File: config.mk
export PLATFORM = ihp-sg13g2
export DESIGN_NAME = flot_div_ctrl
export DESIGN_NICKNAME = d
export VERILOG_FILES = /design/src/rtl/flot_div_ctrl.sv
export SDC_FILE = /design/constraint.sdc
export NUM_CORES = 1
export LEC_CHECK = 0
export BUFFER_PORTS_ARGS = -buffer_cell sg13g2_buf_2
export CAP_MARGIN = 20
export CORE_ASPECT_RATIO = 0.75
export CORE_UTILIZATION = 47
export DETAILED_ROUTE_END_ITERATION = 6
export PLACE_DENSITY = 0.75
export SLEW_MARGIN = 10
export SYNTH_ARGS = -nofsm -noshare
export SYNTH_HDL_FRONTEND = slang
export SYNTH_SLANG_ARGS = --single-unit
File: constraint.sdc
create_clock -name CLK -period 5.6 [get_ports CLK]
set_input_delay 1.4 -clock CLK [delete_from_list [all_inputs] [get_ports CLK]]
set_output_delay 1.4 -clock CLK [all_outputs]
set_load 0.05 [all_outputs]
File: src/rtl/flot_div_ctrl.sv
// Issue/return controller for a fixed-latency floating-point divider. IEEE special cases are
// resolved locally, tracked alongside the divider through a tag pipeline and merged back in order.
module flot_div_ctrl #(
    parameter int unsigned WIDTH      = 32,
    parameter int unsigned WIDTH_exp  = 8,
    parameter int unsigned WIDTH_mat  = 23,
    parameter int unsigned LATENCY    = 4,
    parameter int unsigned FIFO_DEPTH = 4
) (
    input  logic             CLK,
    input  logic             RST,
    input  logic             in_valid,
    output logic             in_ready,
    input  logic [WIDTH-1:0] in_op1,
    input  logic [WIDTH-1:0] in_op2,
    output logic [WIDTH-1:0] div_op1,
    output logic [WIDTH-1:0] div_op2,
    output logic             div_ce,
    output logic             div_exce_in,
    input  logic [WIDTH-1:0] div_result,
    input  logic             div_exce_out,
    output logic             out_valid,
    input  logic             out_ready,
    output logic [WIDTH-1:0] out_result,
    output logic             out_exce,
    output logic [2:0]       out_flags
);

    localparam int unsigned CW = $clog2(FIFO_DEPTH + 1);
    localparam int unsigned PW = (FIFO_DEPTH > 1) ? $clog2(FIFO_DEPTH) : 1;

    localparam logic [CW-1:0] CREDIT_MAX = CW'(FIFO_DEPTH);
    localparam logic [PW-1:0] PTR_LAST   = PW'(FIFO_DEPTH - 1);

    localparam logic [2:0] FLG_NONE    = 3'b000;
    localparam logic [2:0] FLG_SPECIAL = 3'b001;
    localparam logic [2:0] FLG_DBZ     = 3'b011;
    localparam logic [2:0] FLG_INVALID = 3'b101;

    // ------------------------------------------------------------------
    // Handshakes and credit
    // ------------------------------------------------------------------
    logic          w_acc;
    logic          w_pop;
    logic [CW-1:0] r_credit;

    assign in_ready = (r_credit < CREDIT_MAX);
    assign w_acc    = in_valid && in_ready;
    assign w_pop    = out_valid && out_ready;

    always_ff @(posedge CLK or posedge RST) begin
        if (RST) begin
            r_credit <= '0;
        end else if (w_acc && !w_pop) begin
            r_credit <= r_credit + 1'b1;
        end else if (w_pop && !w_acc) begin
            r_credit <= r_credit - 1'b1;
        end
    end

    // ------------------------------------------------------------------
    // Operand classification (denormals flush to zero)
    // ------------------------------------------------------------------
    logic                 w_s1;
    logic                 w_s2;
    logic [WIDTH_exp-1:0] w_e1;
    logic [WIDTH_exp-1:0] w_e2;
    logic [WIDTH_mat-1:0] w_m1;
    logic [WIDTH_mat-1:0] w_m2;
    logic                 w_zero1;
    logic                 w_zero2;
    logic                 w_inf1;
    logic                 w_inf2;
    logic                 w_nan1;
    logic                 w_nan2;
    logic                 w_sign;

    assign w_s1    = in_op1[WIDTH-1];
    assign w_s2    = in_op2[WIDTH-1];
    assign w_e1    = in_op1[WIDTH-2 -: WIDTH_exp];
    assign w_e2    = in_op2[WIDTH-2 -: WIDTH_exp];
    assign w_m1    = in_op1[WIDTH_mat-1:0];
    assign w_m2    = in_op2[WIDTH_mat-1:0];
    assign w_zero1 = (w_e1 == '0);
    assign w_zero2 = (w_e2 == '0);
    assign w_inf1  = (w_e1 == '1) && (w_m1 == '0);
    assign w_inf2  = (w_e2 == '1) && (w_m2 == '0);
    assign w_nan1  = (w_e1 == '1) && (w_m1 != '0);
    assign w_nan2  = (w_e2 == '1) && (w_m2 != '0);
    assign w_sign  = w_s1 ^ w_s2;

    logic [WIDTH-1:0] w_qnan;
    logic [WIDTH-1:0] w_inf_res;
    logic [WIDTH-1:0] w_zero_res;

    assign w_qnan     = {1'b0, {WIDTH_exp{1'b1}}, 1'b1, {(WIDTH_mat - 1){1'b0}}};
    assign w_inf_res  = {w_sign, {WIDTH_exp{1'b1}}, {WIDTH_mat{1'b0}}};
    assign w_zero_res = {w_sign, {(WIDTH - 1){1'b0}}};

    logic             w_spc;
    logic [WIDTH-1:0] w_spc_res;
    logic [2:0]       w_spc_flg;

    // Priority order matters: invalid cases first, then x/0, then the zero/inf outcomes.
    always_comb begin
        w_spc     = 1'b1;
        w_spc_res = '0;
        w_spc_flg = FLG_SPECIAL;
        if (w_nan1 || w_nan2 || (w_zero1 && w_zero2) || (w_inf1 && w_inf2)) begin
            w_spc_res = w_qnan;
            w_spc_flg = FLG_INVALID;
        end else if (w_zero2 && !w_inf1) begin
            w_spc_res = w_inf_res;
            w_spc_flg = FLG_DBZ;
        end else if (w_zero1 || w_inf2) begin
            w_spc_res = w_zero_res;
        end else if (w_inf1) begin
            w_spc_res = w_inf_res;
        end else begin
            w_spc     = 1'b0;
            w_spc_flg = FLG_NONE;
        end
    end

    // ------------------------------------------------------------------
    // Issue stage
    // ------------------------------------------------------------------
    logic [WIDTH-1:0] r_div_op1;
    logic [WIDTH-1:0] r_div_op2;
    logic             r_div_ce;

    always_ff @(posedge CLK or posedge RST) begin
        if (RST) begin
            r_div_op1 <= '0;
            r_div_op2 <= '0;
            r_div_ce  <= 1'b0;
        end else begin
            r_div_ce <= w_acc;
            if (w_acc) begin
                r_div_op1 <= in_op1;
                r_div_op2 <= in_op2;
            end
        end
    end

    assign div_op1     = r_div_op1;
    assign div_op2     = r_div_op2;
    assign div_ce      = r_div_ce;
    assign div_exce_in = 1'b0;

    // ------------------------------------------------------------------
    // Tag pipeline: stage LATENCY lines up with the divider result
    // ------------------------------------------------------------------
    logic             r_tag_vld [LATENCY+1];
    logic             r_tag_spc [LATENCY+1];
    logic [WIDTH-1:0] r_tag_res [LATENCY+1];
    logic [2:0]       r_tag_flg [LATENCY+1];

    always_ff @(posedge CLK or posedge RST) begin
        if (RST) begin
            for (int unsigned i = 0; i <= LATENCY; i++) begin
                r_tag_vld[i] <= 1'b0;
                r_tag_spc[i] <= 1'b0;
                r_tag_res[i] <= '0;
                r_tag_flg[i] <= '0;
            end
        end else begin
            r_tag_vld[0] <= w_acc;
            r_tag_spc[0] <= w_spc;
            r_tag_res[0] <= w_spc_res;
            r_tag_flg[0] <= w_spc_flg;
            for (int unsigned i = 1; i <= LATENCY; i++) begin
                r_tag_vld[i] <= r_tag_vld[i-1];
                r_tag_spc[i] <= r_tag_spc[i-1];
                r_tag_res[i] <= r_tag_res[i-1];
                r_tag_flg[i] <= r_tag_flg[i-1];
            end
        end
    end

    logic             w_push;
    logic [WIDTH-1:0] w_push_res;
    logic             w_push_exc;
    logic [2:0]       w_push_flg;

    assign w_push     = r_tag_vld[LATENCY];
    assign w_push_res = r_tag_spc[LATENCY] ? r_tag_res[LATENCY] : div_result;
    assign w_push_exc = !r_tag_spc[LATENCY] && div_exce_out;
    assign w_push_flg = r_tag_flg[LATENCY];

    // ------------------------------------------------------------------
    // Result FIFO; credit control guarantees it never overflows
    // ------------------------------------------------------------------
    logic [WIDTH-1:0] r_fifo_res [FIFO_DEPTH];
    logic             r_fifo_exc [FIFO_DEPTH];
    logic [2:0]       r_fifo_flg [FIFO_DEPTH];
    logic [PW-1:0]    r_wptr;
    logic [PW-1:0]    r_rptr;
    logic [CW-1:0]    r_count;

    function automatic logic [PW-1:0] f_ptr_inc(input logic [PW-1:0] p);
        return (p == PTR_LAST) ? '0 : p + 1'b1;
    endfunction

    always_ff @(posedge CLK or posedge RST) begin
        if (RST) begin
            for (int unsigned i = 0; i < FIFO_DEPTH; i++) begin
                r_fifo_res[i] <= '0;
                r_fifo_exc[i] <= 1'b0;
                r_fifo_flg[i] <= '0;
            end
            r_wptr  <= '0;
            r_rptr  <= '0;
            r_count <= '0;
        end else begin
            if (w_push) begin
                r_fifo_res[r_wptr] <= w_push_res;
                r_fifo_exc[r_wptr] <= w_push_exc;
                r_fifo_flg[r_wptr] <= w_push_flg;
                r_wptr             <= f_ptr_inc(r_wptr);
            end
            if (w_pop) begin
                r_rptr <= f_ptr_inc(r_rptr);
            end
            if (w_push && !w_pop) begin
                r_count <= r_count + 1'b1;
            end else if (w_pop && !w_push) begin
                r_count <= r_count - 1'b1;
            end
        end
    end

    assign out_valid  = (r_count != '0);
    assign out_result = r_fifo_res[r_rptr];
    assign out_exce   = r_fifo_exc[r_rptr];
    assign out_flags  = r_fifo_flg[r_rptr];

endmodule

# After elaboration in Yosys (flattened, before gate mapping)
# Index checks and enable logic that the tools add are counted.
[classes]
bitwise = 3
n_eq_ne = 4
n_lt_le_gt_ge = 4
n_addsub = 6
n_mux = 37
n_reduce_logical = 33
[op_table]
columns = ["cell", "count"]
rows = [
  ["32-bit 2-to-1 mux", 8],
  ["128-bit bitwise mux", 1],
  ["32-bit binary-select mux with 2-bit select", 1],
  ["32-bit demux with 2-bit select", 1],
  ["23-bit logical NOT", 2],
  ["23-bit nonzero test", 2],
  ["3-bit 2-to-1 mux", 8],
  ["8-bit == test (second input constant)", 2],
  ["8-bit logical NOT", 2],
  ["1-bit logical AND", 15],
  ["12-bit bitwise mux", 1],
  ["1-bit 2-to-1 mux", 9],
  ["3-bit by 1-bit adder with 3-bit output (second input constant)", 2],
  ["3-bit binary-select mux with 2-bit select", 1],
  ["3-bit demux with 2-bit select", 1],
  ["3-bit >= comparator (second input constant)", 2],
  ["2-bit 2-to-1 mux", 3],
  ["2-bit inverter with 3-bit output", 2],
  ["3-bit by 1-bit subtractor with 3-bit output (second input constant)", 2],
  ["1-bit logical NOT", 5],
  ["2-bit by 1-bit adder with 2-bit output (second input constant)", 2],
  ["4-bit bitwise mux", 1],
  ["2-bit == test (second input constant)", 2],
  ["1-bit logical OR", 4],
  ["other kinds (7)", 8],
]
[word_totals]
inputBits = 101
regBits = 403

# Longest topological paths before layout
# Gate-level depths: netlist (run 1).
[depth]
word_depth = 6
ltp_mapped = 7
ltp_nobuf = 5

# Worst setup path after synthesis (run 1)
# OpenSTA, ideal clock, no wires.
[synth_timing]
path_type = "reg2out"
start = "reg r_rptr[0]"
end = "out out_result[13]"
t_arrival_ns = 1.016
t_required_ns = 4.200
slack_ns = 3.184
path_buffers = 3
path_stages_with_launch = 5
cell_sequence = "dfrbpq_1 buf_1 buf_2 buf_4 mux4_1"
[synth_via]
elab_chain_cells = 4
[synth_lines]
columns = ["item", "line_no", "rtl"]
rows = [
  ["start, declared", "198", "logic [PW-1:0] r_rptr;"],
  ["start signal, assigned", "223", "r_rptr <= f_ptr_inc(r_rptr);"],
  ["2-bit inverter with 3-bit output (not written as such)", "234", "assign out_result = r_fifo_res[r_rptr];"],
  ["32-bit binary-select mux with 2-bit select", "234", ""],
  ["32-bit 2-to-1 mux (not written as such) (2 in a row)", "234", ""],
  ["end, declared", "24", "output logic [WIDTH-1:0] out_result,"],
]
# Every way passes these cells. The select of a mux whose other input is x is not followed.

# Final worst setup path (run 1)
[layout_timing]
start = "reg r_rptr[0]"
end = "out out_result[17]"
# Same word-level chain as after synthesis.

==> qor.csv, run 1 <==
stage,metric,value,unit
outcome,status,"complete, no violations",
synth,Mapped Cells,809,
floorplan,Tap Cells,0,
synth,syn avg cell area,23.17,um2
final_layout,"Area growth, synth to finish",20.35,%
setup_path,"slowest stage delay, CP",0.41,ns
power_and_ir_drop,Sw Ratio,28.74,%
clock_tree,"Reg clk slew, reported paths",0.02,ns
drt,1st-iter DRT viols,278,
sta,actual slew at the worst max-slew pin,0.4056,ns
power_and_ir_drop,clock power share,19.5,%
synth,main flop type after synthesis,dfrbpq_1,
final_layout,ant diodes,0,
clock_tree,CTS sink cnt,248,
setup_path,WS Path Type,reg2out,
grt,pin count of the biggest net entering global routing,9,
sta,"Hold Vio Cnt, Final",0,
place,GP Congestion,0.5897,
sta,Final Skew,0.004999,ns
floorplan,Rows,45,
sta,final slew viol count,0,
drt,TritonRoute pass-1 iters,4,
power_and_ir_drop,Leakage,1210,nW
clock_tree,Post-CTS Hold Fix Bufs,0,
sta,setup TNS,0,ns
setup_path,required time of the worst setup path,4.20,ns
power_and_ir_drop,net switching power,0.002110,W
setup_path,"delay-heaviest family, CP",buffers and inverters,
drt,Metal4 WL post-DR,208,um
drt,top sig layer,Metal4,
floorplan,die area,55230,um2
drt,WL Metal2,17.14,mm
final_layout,Final Non-Filler Cells,1104,
drt,ANT nets after route,0,
floorplan,Die W,265.6,um
sta,unrepaired setup endpoints after global routing,no,
place,Inst Count DP,1063,
synth,synth unique cells,31,
place,PortBufs,203,
clock_tree,H-tree Lvls,3,
sta,Period minus WS final,3.197,ns
power_and_ir_drop,PwrDens,325.6,nW/um2
run,max cap viols,0,
drt,routed len/inst,30.82,um
power_and_ir_drop,VDD IR max,0.005897,V
setup_path,most frequent CP cell,buf_1,
power_and_ir_drop,Power Total,0.007344,W
floorplan,I/O pin count,205,
final_layout,share of cells above drive strength 1,22.74,%
grt,initial antenna violation count,0,
setup_path,cell breakdown of the critical path,buf_1 -> buf_1 -> mux4_1 -> buf_2,
sta,Max Freq,312.8,MHz
drt,final wirelength,34.02,mm
setup_path,CP endpoint kind,output pin,
drt,DR vias,6954,
synth,Seq cells post-synth,248,
clock_tree,clk buf depth,3,
setup_path,Worst R2R Setup Slack,3.82,ns
synth,Synthesis Warnings,1,
grt,vias in the first global route,7666,
sta,"Setup violations, final",0,
clock_tree,clk root buf,buf_8,
sta,Slew HR,83.83,%
drt,routed length on Metal3,16.68,mm
setup_path,Critical-path top delay cell,buf_1,
sta,max-fanout violation count,0,
setup_path,startpoint types,register,
power_and_ir_drop,sequential share of power,50.4,%
synth,post-synth design cell area,18740,um2
clock_tree,CTS tree,done,
clock_tree,Skew-Pair Late Insertion Delay,0.29,ns
power_and_ir_drop,Gate power share,30.1,%
grt,total global routing overflow,0,
setup_path,Crit path buffers/inverters,3,
min_path,min-delay worst type,reg2reg,
drt,Vias/cell,6.299,
floorplan,Die Y,208.0,um
synth,post-synthesis sequential area ratio,64.81,%
synth,Post-Syn Nets,910,
place,DP HPWL,26.69,mm
power_and_ir_drop,cell-internal power,0.005232,W
grt,GRT Resource Usage Total,8.018,%
grt,first-pass GRT wire length,52.41,mm
sta,period utilization,57.09,%
clock_tree,setup bufs post-CTS,0,
clock_tree,Resized Gates After CTS,0,
floorplan,initial core utilization,47.93,%
drt,drt drc,0,
floorplan,Placeable Area,39110,um2
setup_path,"Max FO, Critical Path",8,
setup_path,Critical Path AT,1.80,ns
final_layout,Layout Nets,1206,
clock_tree,cts bufs inserted,40,
cells by family (layout without fill, tap and decap cells):
group | Yosys count | after routing | share of synthesized area [%]
flops | 248 | 248 | 64.81
simple gates | 224 | 224 | 9.641
compound gates | 154 | 154 | 7.492
mux | 110 | 110 | 14.49
buf+inv | 61 | 356 | 2.672
xor+xnor | 11 | 11 | 0.8518
other cells | 1 | 1 | 0.03872
cell usage after synthesis (2+ instances only):
| library cell | instances | share of area (%) |
|---|---|---|
| nand4_1 | 6 | 0.35 |
| dfrbpq_1 | 248 | 65 |
| o21ai_1 | 139 | 6.7 |
| inv_1 | 3 | 0.087 |
| nand2_1 | 169 | 6.5 |
| buf_1 | 28 | 1.1 |
| buf_2 | 27 | 1.3 |
| nor2_1 | 6 | 0.23 |
| mux2_1 | 73 | 7.1 |
| or2_1 | 2 | 0.097 |
| xnor2_1 | 10 | 0.77 |
| buf_4 | 2 | 0.15 |
| nand2b_1 | 2 | 0.097 |
| and2_1 | 6 | 0.29 |
| nor2b_1 | 4 | 0.19 |
| a21oi_1 | 12 | 0.58 |
| nand3_1 | 3 | 0.15 |
| a22oi_1 | 2 | 0.12 |
| nor4_2 | 3 | 0.35 |
| mux4_1 | 36 | 7.3 |
| nor3_1 | 6 | 0.29 |
| nor4_1 | 13 | 0.76 |
cell usage in the layout (no fill, tap or decap), types with 9 or more instances in the layout:
cell,n
o21ai_1,139
dfrbpq_1,248
xnor2_1,10
mux4_1,36
buf_2,203
buf_16,32
nand2_1,169
nor4_1,13
buf_8,9
a21oi_1,12
buf_1,108
mux2_1,73
metrics by stage:
stage	utilization [%]	hold slack, ns	cell area, um2	setup slack, ns
6_report	57.68	0.1896	22560	2.403
5_1_grt	57.68	0.1916	22560	2.281
4_1_cts	57.68	0.1886	22560	2.371
3_5_place_dp	53.43	0.1842	20890	2.479
3_3_place_gp	53.43	0.1842	20890	2.539
2_1_floorplan	-	0.1836	18750	1.870
worst register-to-register path, stage delays in order (launching register included):
cell and delay (ns):
dfrbpq_1 0.19, nor2b_1 0.19, buf_1 0.23, buf_1 0.18
buf_1 0.19, buf_1 0.23, buf_1 0.25, mux2_1 0.20
routing by layer:
layer / track usage [%] / vias to the layer above
Metal5: 0 / -
Metal4: 0.01576 / 0
Metal3: 14.35 / 55
Metal2: 18.01 / 3230
Metal1: - / 3669
final timing paths:
path,start,end,depth (start not counted)
max,r_rptr[0],out_result[17],4
min,r_tag_res[159],r_tag_res[127],0
max reg2reg,r_credit[2],div_op2[3],7
min reg2reg,r_tag_res[159],r_tag_res[127],0
max in group asynchronous,RST,r_fifo_res[118],7
min in group asynchronous,RST,div_op2[6],2
layout make-up:
class                           instances  area (um2)
Inverter                                4       25.40
Clock buffer                           41        1664
Sequential cell                       248       12150
Tie cell                                1       7.258
Fill cell                            1955       16550
Timing Repair Buffer                  311        2625
Multi-Input combinational cell        499        6087
power groups by stage:
| stage | Sequential (W) | Combinational [W] | Clock (W) |
|---|---|---|---|
| 2_1_floorplan | 0.00401 | 0.00130 | 0 |
| 3_3_place_gp | 0.00372 | 0.00219 | 0 |
| 4_1_cts | 0.00371 | 0.00223 | 0.00145 |
| 5_1_grt | 0.00376 | 0.00235 | 0.00151 |
| 6_report | 0.00370 | 0.00221 | 0.00143 |
| 3_5_place_dp | 0.00372 | 0.00223 | 0 |
flip-flops by register name, indices dropped and copies added, names as in the netlist, 4 cells and up:
| name | count |
|---|---|
| r_tag_res | 15 |
| r_fifo_exc | 4 |
| div_op1 | 32 |
| r_tag_vld | 4 |
| div_op2 | 32 |
| r_fifo_flg | 12 |
| r_tag_flg | 8 |
| r_fifo_res | 128 |
No activity file was read; power rests on OpenSTA's default activity.
==> run 2, diff against run 1 <==
==> constraint.sdc (replaced) <==
create_clock -name CLK -period 2.7 [get_ports CLK]
set_input_delay 0.675 -clock CLK [delete_from_list [all_inputs] [get_ports CLK]]
set_output_delay 0.675 -clock CLK [all_outputs]
set_load 0.05 [all_outputs]
==> qor.csv, run 2 (synthesis results as in run 1) <==
stage,metric,value,unit
outcome,status,"complete, no violations",
drt,TritonRoute pass-1 iters,4,
clock_tree,CTS sink cnt,248,
grt,first-pass GRT wire length,52.53,mm
floorplan,Placeable Area,39110,um2
final_layout,most flop-heavy register,r_fifo_res,
floorplan,Die Y,208.0,um
sta,hold slack,0.1864,ns
clock_tree,H-tree Lvls,3,
drt,routed len/inst,30.49,um
grt,initial antenna violation count,0,
sta,Final Skew,0.009430,ns
sta,"Hold Vio Cnt, Final",0,
floorplan,I/O pin count,205,
power_and_ir_drop,Leakage,1210,nW
final_layout,"Area growth, synth to finish",20.85,%
drt,Vias/cell,6.306,
final_layout,share of cells above drive strength 1,23.27,%
sta,setup TNS,0,ns
place,Inst Count DP,1072,
setup_path,required time of the worst setup path,2.03,ns
run,max cap viols,0,
setup_path,Worst R2R Setup Slack,1.31,ns
sta,final slew viol count,0,
grt,pin count of the biggest net entering global routing,9,
setup_path,"Max FO, Critical Path",8,
setup_path,WS Path Type,reg2out,
sta,unrepaired setup endpoints after global routing,no,
clock_tree,Resized Gates After CTS,0,
grt,vias in the first global route,7864,
floorplan,die area,55230,um2
clock_tree,CTS tree,done,
final_layout,Final Non-Filler Cells,1113,
sta,max-fanout violation count,0,
sta,Final WS setup,0.4928,ns
setup_path,worst-case reg-to-reg path depth,5,
drt,final wirelength,33.94,mm
place,DP HPWL,26.39,mm
place,GP Congestion,0.6005,
place,PortBufs,203,
sta,Period minus WS final,2.207,ns
clock_tree,clk buf depth,3,
setup_path,CP endpoint kind,output pin,
final_layout,"commonest non-fill, non-tap cells in the layout","dfrbpq_1 (248), buf_2 (209), nand2_1 (169), o21ai_1 (139), buf_1 (109)",
final_layout,max reg flops,128,
clock_tree,cts bufs inserted,40,
setup_path,r2r startpoint,r_wptr[1],
setup_path,CP endpoint,out_result[3],
power_and_ir_drop,VDD IR max,0.01573,V
sta,period utilization,81.75,%
grt,total global routing overflow,0,
final_layout,Layout Nets,1215,
grt,GRT Resource Usage Total,7.955,%
place,Setup WS pre-CTS,0.7796,ns
setup_path,R2R Path End,r_fifo_res[4],
final_layout,"Core Util, Final",57.92,%
final_layout,ant diodes,0,
setup_path,startpoint types,register,
clock_tree,Skew-Pair Late Insertion Delay,0.29,ns
power_and_ir_drop,PwrDens,672.8,nW/um2
floorplan,Tap Cells,0,
clock_tree,Post-CTS Hold Fix Bufs,0,
clock_tree,setup bufs post-CTS,0,
drt,DR vias,7019,
setup_path,critical path launch point,r_rptr[0],
sta,actual slew at the worst max-slew pin,0.3996,ns
drt,1st-iter DRT viols,249,
drt,drt drc,0,
sta,Max Freq,453.1,MHz
floorplan,Rows,45,
setup_path,Critical Path AT,1.53,ns
clock_tree,"Reg clk slew, reported paths",0.02,ns
drt,ANT nets after route,0,
sta,"Setup violations, final",0,
floorplan,Die W,265.6,um
floorplan,initial core utilization,47.93,%
clock_tree,clk root buf,buf_8,
final_layout,"commonest non-fill, non-tap cell in the layout",dfrbpq_1,
sta,Slew HR,84.06,%
min_path,min-delay worst type,reg2reg,
[run 2: changes by cell type in the layout (fill, tap and decap cells not counted), sizes merged]
cell,change
buf,+9
[run 2: metal layers]
| metal | GRT usage [%] | up-vias | wire length (um) |
|---|---|---|---|
| Metal1 | - | 3693 | - |
| Metal2 | 17.80 | 3284 | 17210 |
| Metal3 | 14.30 | 42 | 16590 |
| Metal4 | 0 | 0 | 133 |
| Metal5 | 0 | - | 0 |
[run 2: critical path: stages (launching register included)]
cell      delay (ns)
dfrbpq_1        0.39
buf_1           0.39
mux4_1          0.32
buf_2           0.15
[run 2: cell type report]
type	instances	area [um2]
clock buffer	41	1664
fill	1911	16460
inverter	4	29.03
multi-input combinational	499	6087
sequential	248	12150
tie	1	7.258
timing repair buffer	320	2716
[run 2: stage by stage]
stage          power (W)  cell area, um2
4_1_cts          0.01534           22650
2_1_floorplan    0.01097           18750
5_1_grt          0.01582           22650
3_5_place_dp     0.01234           20990
3_3_place_gp     0.01225           20990
6_report         0.01524           22650
[run 2: worst min path at each step]
stage	slack, ns	end	start	cells after the start
2_1_floorplan	0.18	r_tag_flg[10]	r_tag_flg[13]	0
3_3_place_gp	0.18	r_tag_flg[6]	r_tag_flg[9]	0
3_5_place_dp	0.18	r_tag_res[94]	r_tag_res[126]	0
4_1_cts	0.18	r_tag_flg[4]	r_tag_flg[7]	0
5_1_grt	0.18	r_tag_flg[4]	r_tag_flg[7]	0
6_report	0.19	r_tag_flg[9]	r_tag_flg[12]	0
[run 2: power by group]
part | internal [W] | switching, W
clock | 0.00196 | 0.00102
combinational | 0.00180 | 0.00275
sequential | 0.00710 | 0.000604
total | 0.0109 | 0.00438
==> run 3, diff against run 2 <==
--- a/config.mk
+++ b/config.mk
@@ -10,7 +10,7 @@
 export CORE_ASPECT_RATIO = 0.75
 export CORE_UTILIZATION = 47
 export DETAILED_ROUTE_END_ITERATION = 6
-export PLACE_DENSITY = 0.75
+export PLACE_DENSITY = 0.72
 export SLEW_MARGIN = 10
 export SYNTH_ARGS = -nofsm -noshare
 export SYNTH_HDL_FRONTEND = slang
==> constraint.sdc (replaced) <==
create_clock -name CLK -period 2.1 [get_ports CLK]
set_input_delay 0.525 -clock CLK [delete_from_list [all_inputs] [get_ports CLK]]
set_output_delay 0.525 -clock CLK [all_outputs]
set_load 0.05 [all_outputs]
==> qor.csv, run 3 (synthesis results as in run 1) <==
stage,metric,value,unit
sta,unrepaired setup endpoints after global routing,no,
sta,Final Skew,0.006104,ns
setup_path,"Max FO, Critical Path",8,
drt,final wirelength,34.71,mm
floorplan,Die Y,208.0,um
final_layout,"commonest non-fill, non-tap cell in the layout",dfrbpq_1,
drt,TritonRoute pass-1 iters,4,
final_layout,"Area growth, synth to finish",21.37,%
setup_path,r2r startpoint,w_push,
grt,total global routing overflow,0,
grt,vias in the first global route,7882,
grt,first-pass GRT wire length,53.39,mm
place,PortBufs,203,
sta,hold slack,0.1888,ns
clock_tree,Resized Gates After CTS,0,
setup_path,R2R Path End,r_fifo_res[18],
sta,actual slew at the worst max-slew pin,0.3880,ns
sta,Period minus WS final,1.948,ns
place,DP HPWL,27.04,mm
final_layout,Final Non-Filler Cells,1119,
drt,1st-iter DRT viols,242,
drt,routed len/inst,31.02,um
grt,pin count of the biggest net entering global routing,9,
drt,ANT nets after route,0,
setup_path,Critical Path AT,1.42,ns
sta,setup TNS,0,ns
sta,"Setup violations, final",0,
final_layout,fill cell count,1910,
final_layout,"Core Util, Final",58.17,%
clock_tree,clk buf depth,3,
setup_path,required time of the worst setup path,1.57,ns
clock_tree,CTS sink cnt,248,
setup_path,startpoint types,register,
setup_path,CP endpoint kind,output pin,
clock_tree,CTS tree,done,
place,Inst Count DP,1078,
floorplan,I/O pin count,205,
clock_tree,clk root buf,buf_8,
clock_tree,cts bufs inserted,40,
sta,Slew HR,84.53,%
drt,drt drc,0,
sta,Max Freq,513.3,MHz
min_path,min-delay worst type,reg2reg,
clock_tree,Skew-Pair Late Insertion Delay,0.29,ns
floorplan,Rows,45,
min_path,HP Start,r_tag_flg[4],
sta,Final WS setup,0.1519,ns
min_path,hold path depth,0,
clock_tree,Post-CTS Hold Fix Bufs,0,
setup_path,WS Path Type,reg2out,
drt,Vias/cell,6.343,
power_and_ir_drop,VDD IR max,0.01908,V
power_and_ir_drop,Leakage,1205,nW
place,Setup WS pre-CTS,0.4090,ns
clock_tree,H-tree Lvls,3,
floorplan,die area,55230,um2
final_layout,share of cells above drive strength 1,23.68,%
drt,DR vias,7098,
clock_tree,setup bufs post-CTS,0,
sta,"Hold Vio Cnt, Final",0,
floorplan,initial core utilization,47.93,%
setup_path,worst-case reg-to-reg path depth,5,
floorplan,Placeable Area,39110,um2
run,max cap viols,0,
final_layout,Layout Nets,1221,
min_path,Worst Hold End,w_push_flg[1],
floorplan,Die W,265.6,um
final_layout,"commonest non-fill, non-tap cells in the layout","dfrbpq_1 (248), buf_2 (212), nand2_1 (169), o21ai_1 (139), buf_1 (109)",
final_layout,most flop-heavy register,r_fifo_res,
final_layout,ant diodes,0,
place,GP Congestion,0.5816,
grt,initial antenna violation count,0,
final_layout,max reg flops,128,
clock_tree,"Reg clk slew, reported paths",0.02,ns
floorplan,Tap Cells,0,
power_and_ir_drop,PwrDens,863.8,nW/um2
sta,final slew viol count,0,
grt,GRT Resource Usage Total,8.147,%
outcome,status,"complete, no violations",
setup_path,Worst R2R Setup Slack,0.71,ns
sta,period utilization,92.77,%
sta,max-fanout violation count,0,
[run 3: cell types whose count changed in the layout (fill, tap and decap cells not counted), sizes merged]
| cell | delta |
|---|---|
| buf | +6 |
[run 3: report_power, final]
part           internal, W  switching, W
Sequential         0.00913      0.000735
Combinational      0.00235       0.00361
Clock              0.00252       0.00131
Total               0.0140       0.00565
[run 3: worst max path at each step]
stage / from / to / cells after the start
3_3_place_gp: in_op2[0] / r_tag_res[159] / 6
2_1_floorplan: RST / div_op1[0] / 1
6_report: r_rptr[0] / out_result[4] / 4
4_1_cts: r_rptr[0] / out_result[1] / 4
3_5_place_dp: in_op2[0] / r_tag_res[159] / 6
5_1_grt: r_rptr[0] / out_result[7] / 4
[run 3: critical path, cell delays in order (launching register included)]
cell and delay [ns]:
dfrbpq_1 0.32, buf_2 0.22, buf_4 0.20, mux4_1 0.26, buf_2 0.14
[run 3: final cells by class]
class	instances	area [um2]	share of cell area, %
Sequential cell	248	12150	53.40
Multi-Input combinational cell	499	6087	26.76
Timing Repair Buffer	326	2814	12.37
Clock buffer	41	1664	7.313
Inverter	4	29.03	0.1276
Tie cell	1	7.258	0.03190
[run 3: layer usage]
layer   vias up  wire, um  track usage (%)
Metal1     3696         -                -
Metal2     3356     17200            17.92
Metal3       46     17260            14.83
Metal4        0       244          0.08668
Metal5        -         0                0
[run 3: stage by stage]
step	cell area, um2	total power, W
floorplan	18750	0.01411
global placement	21090	0.01582
detailed placement	21090	0.01593
CTS	22750	0.01978
global route	22750	0.02040
finish	22750	0.01965
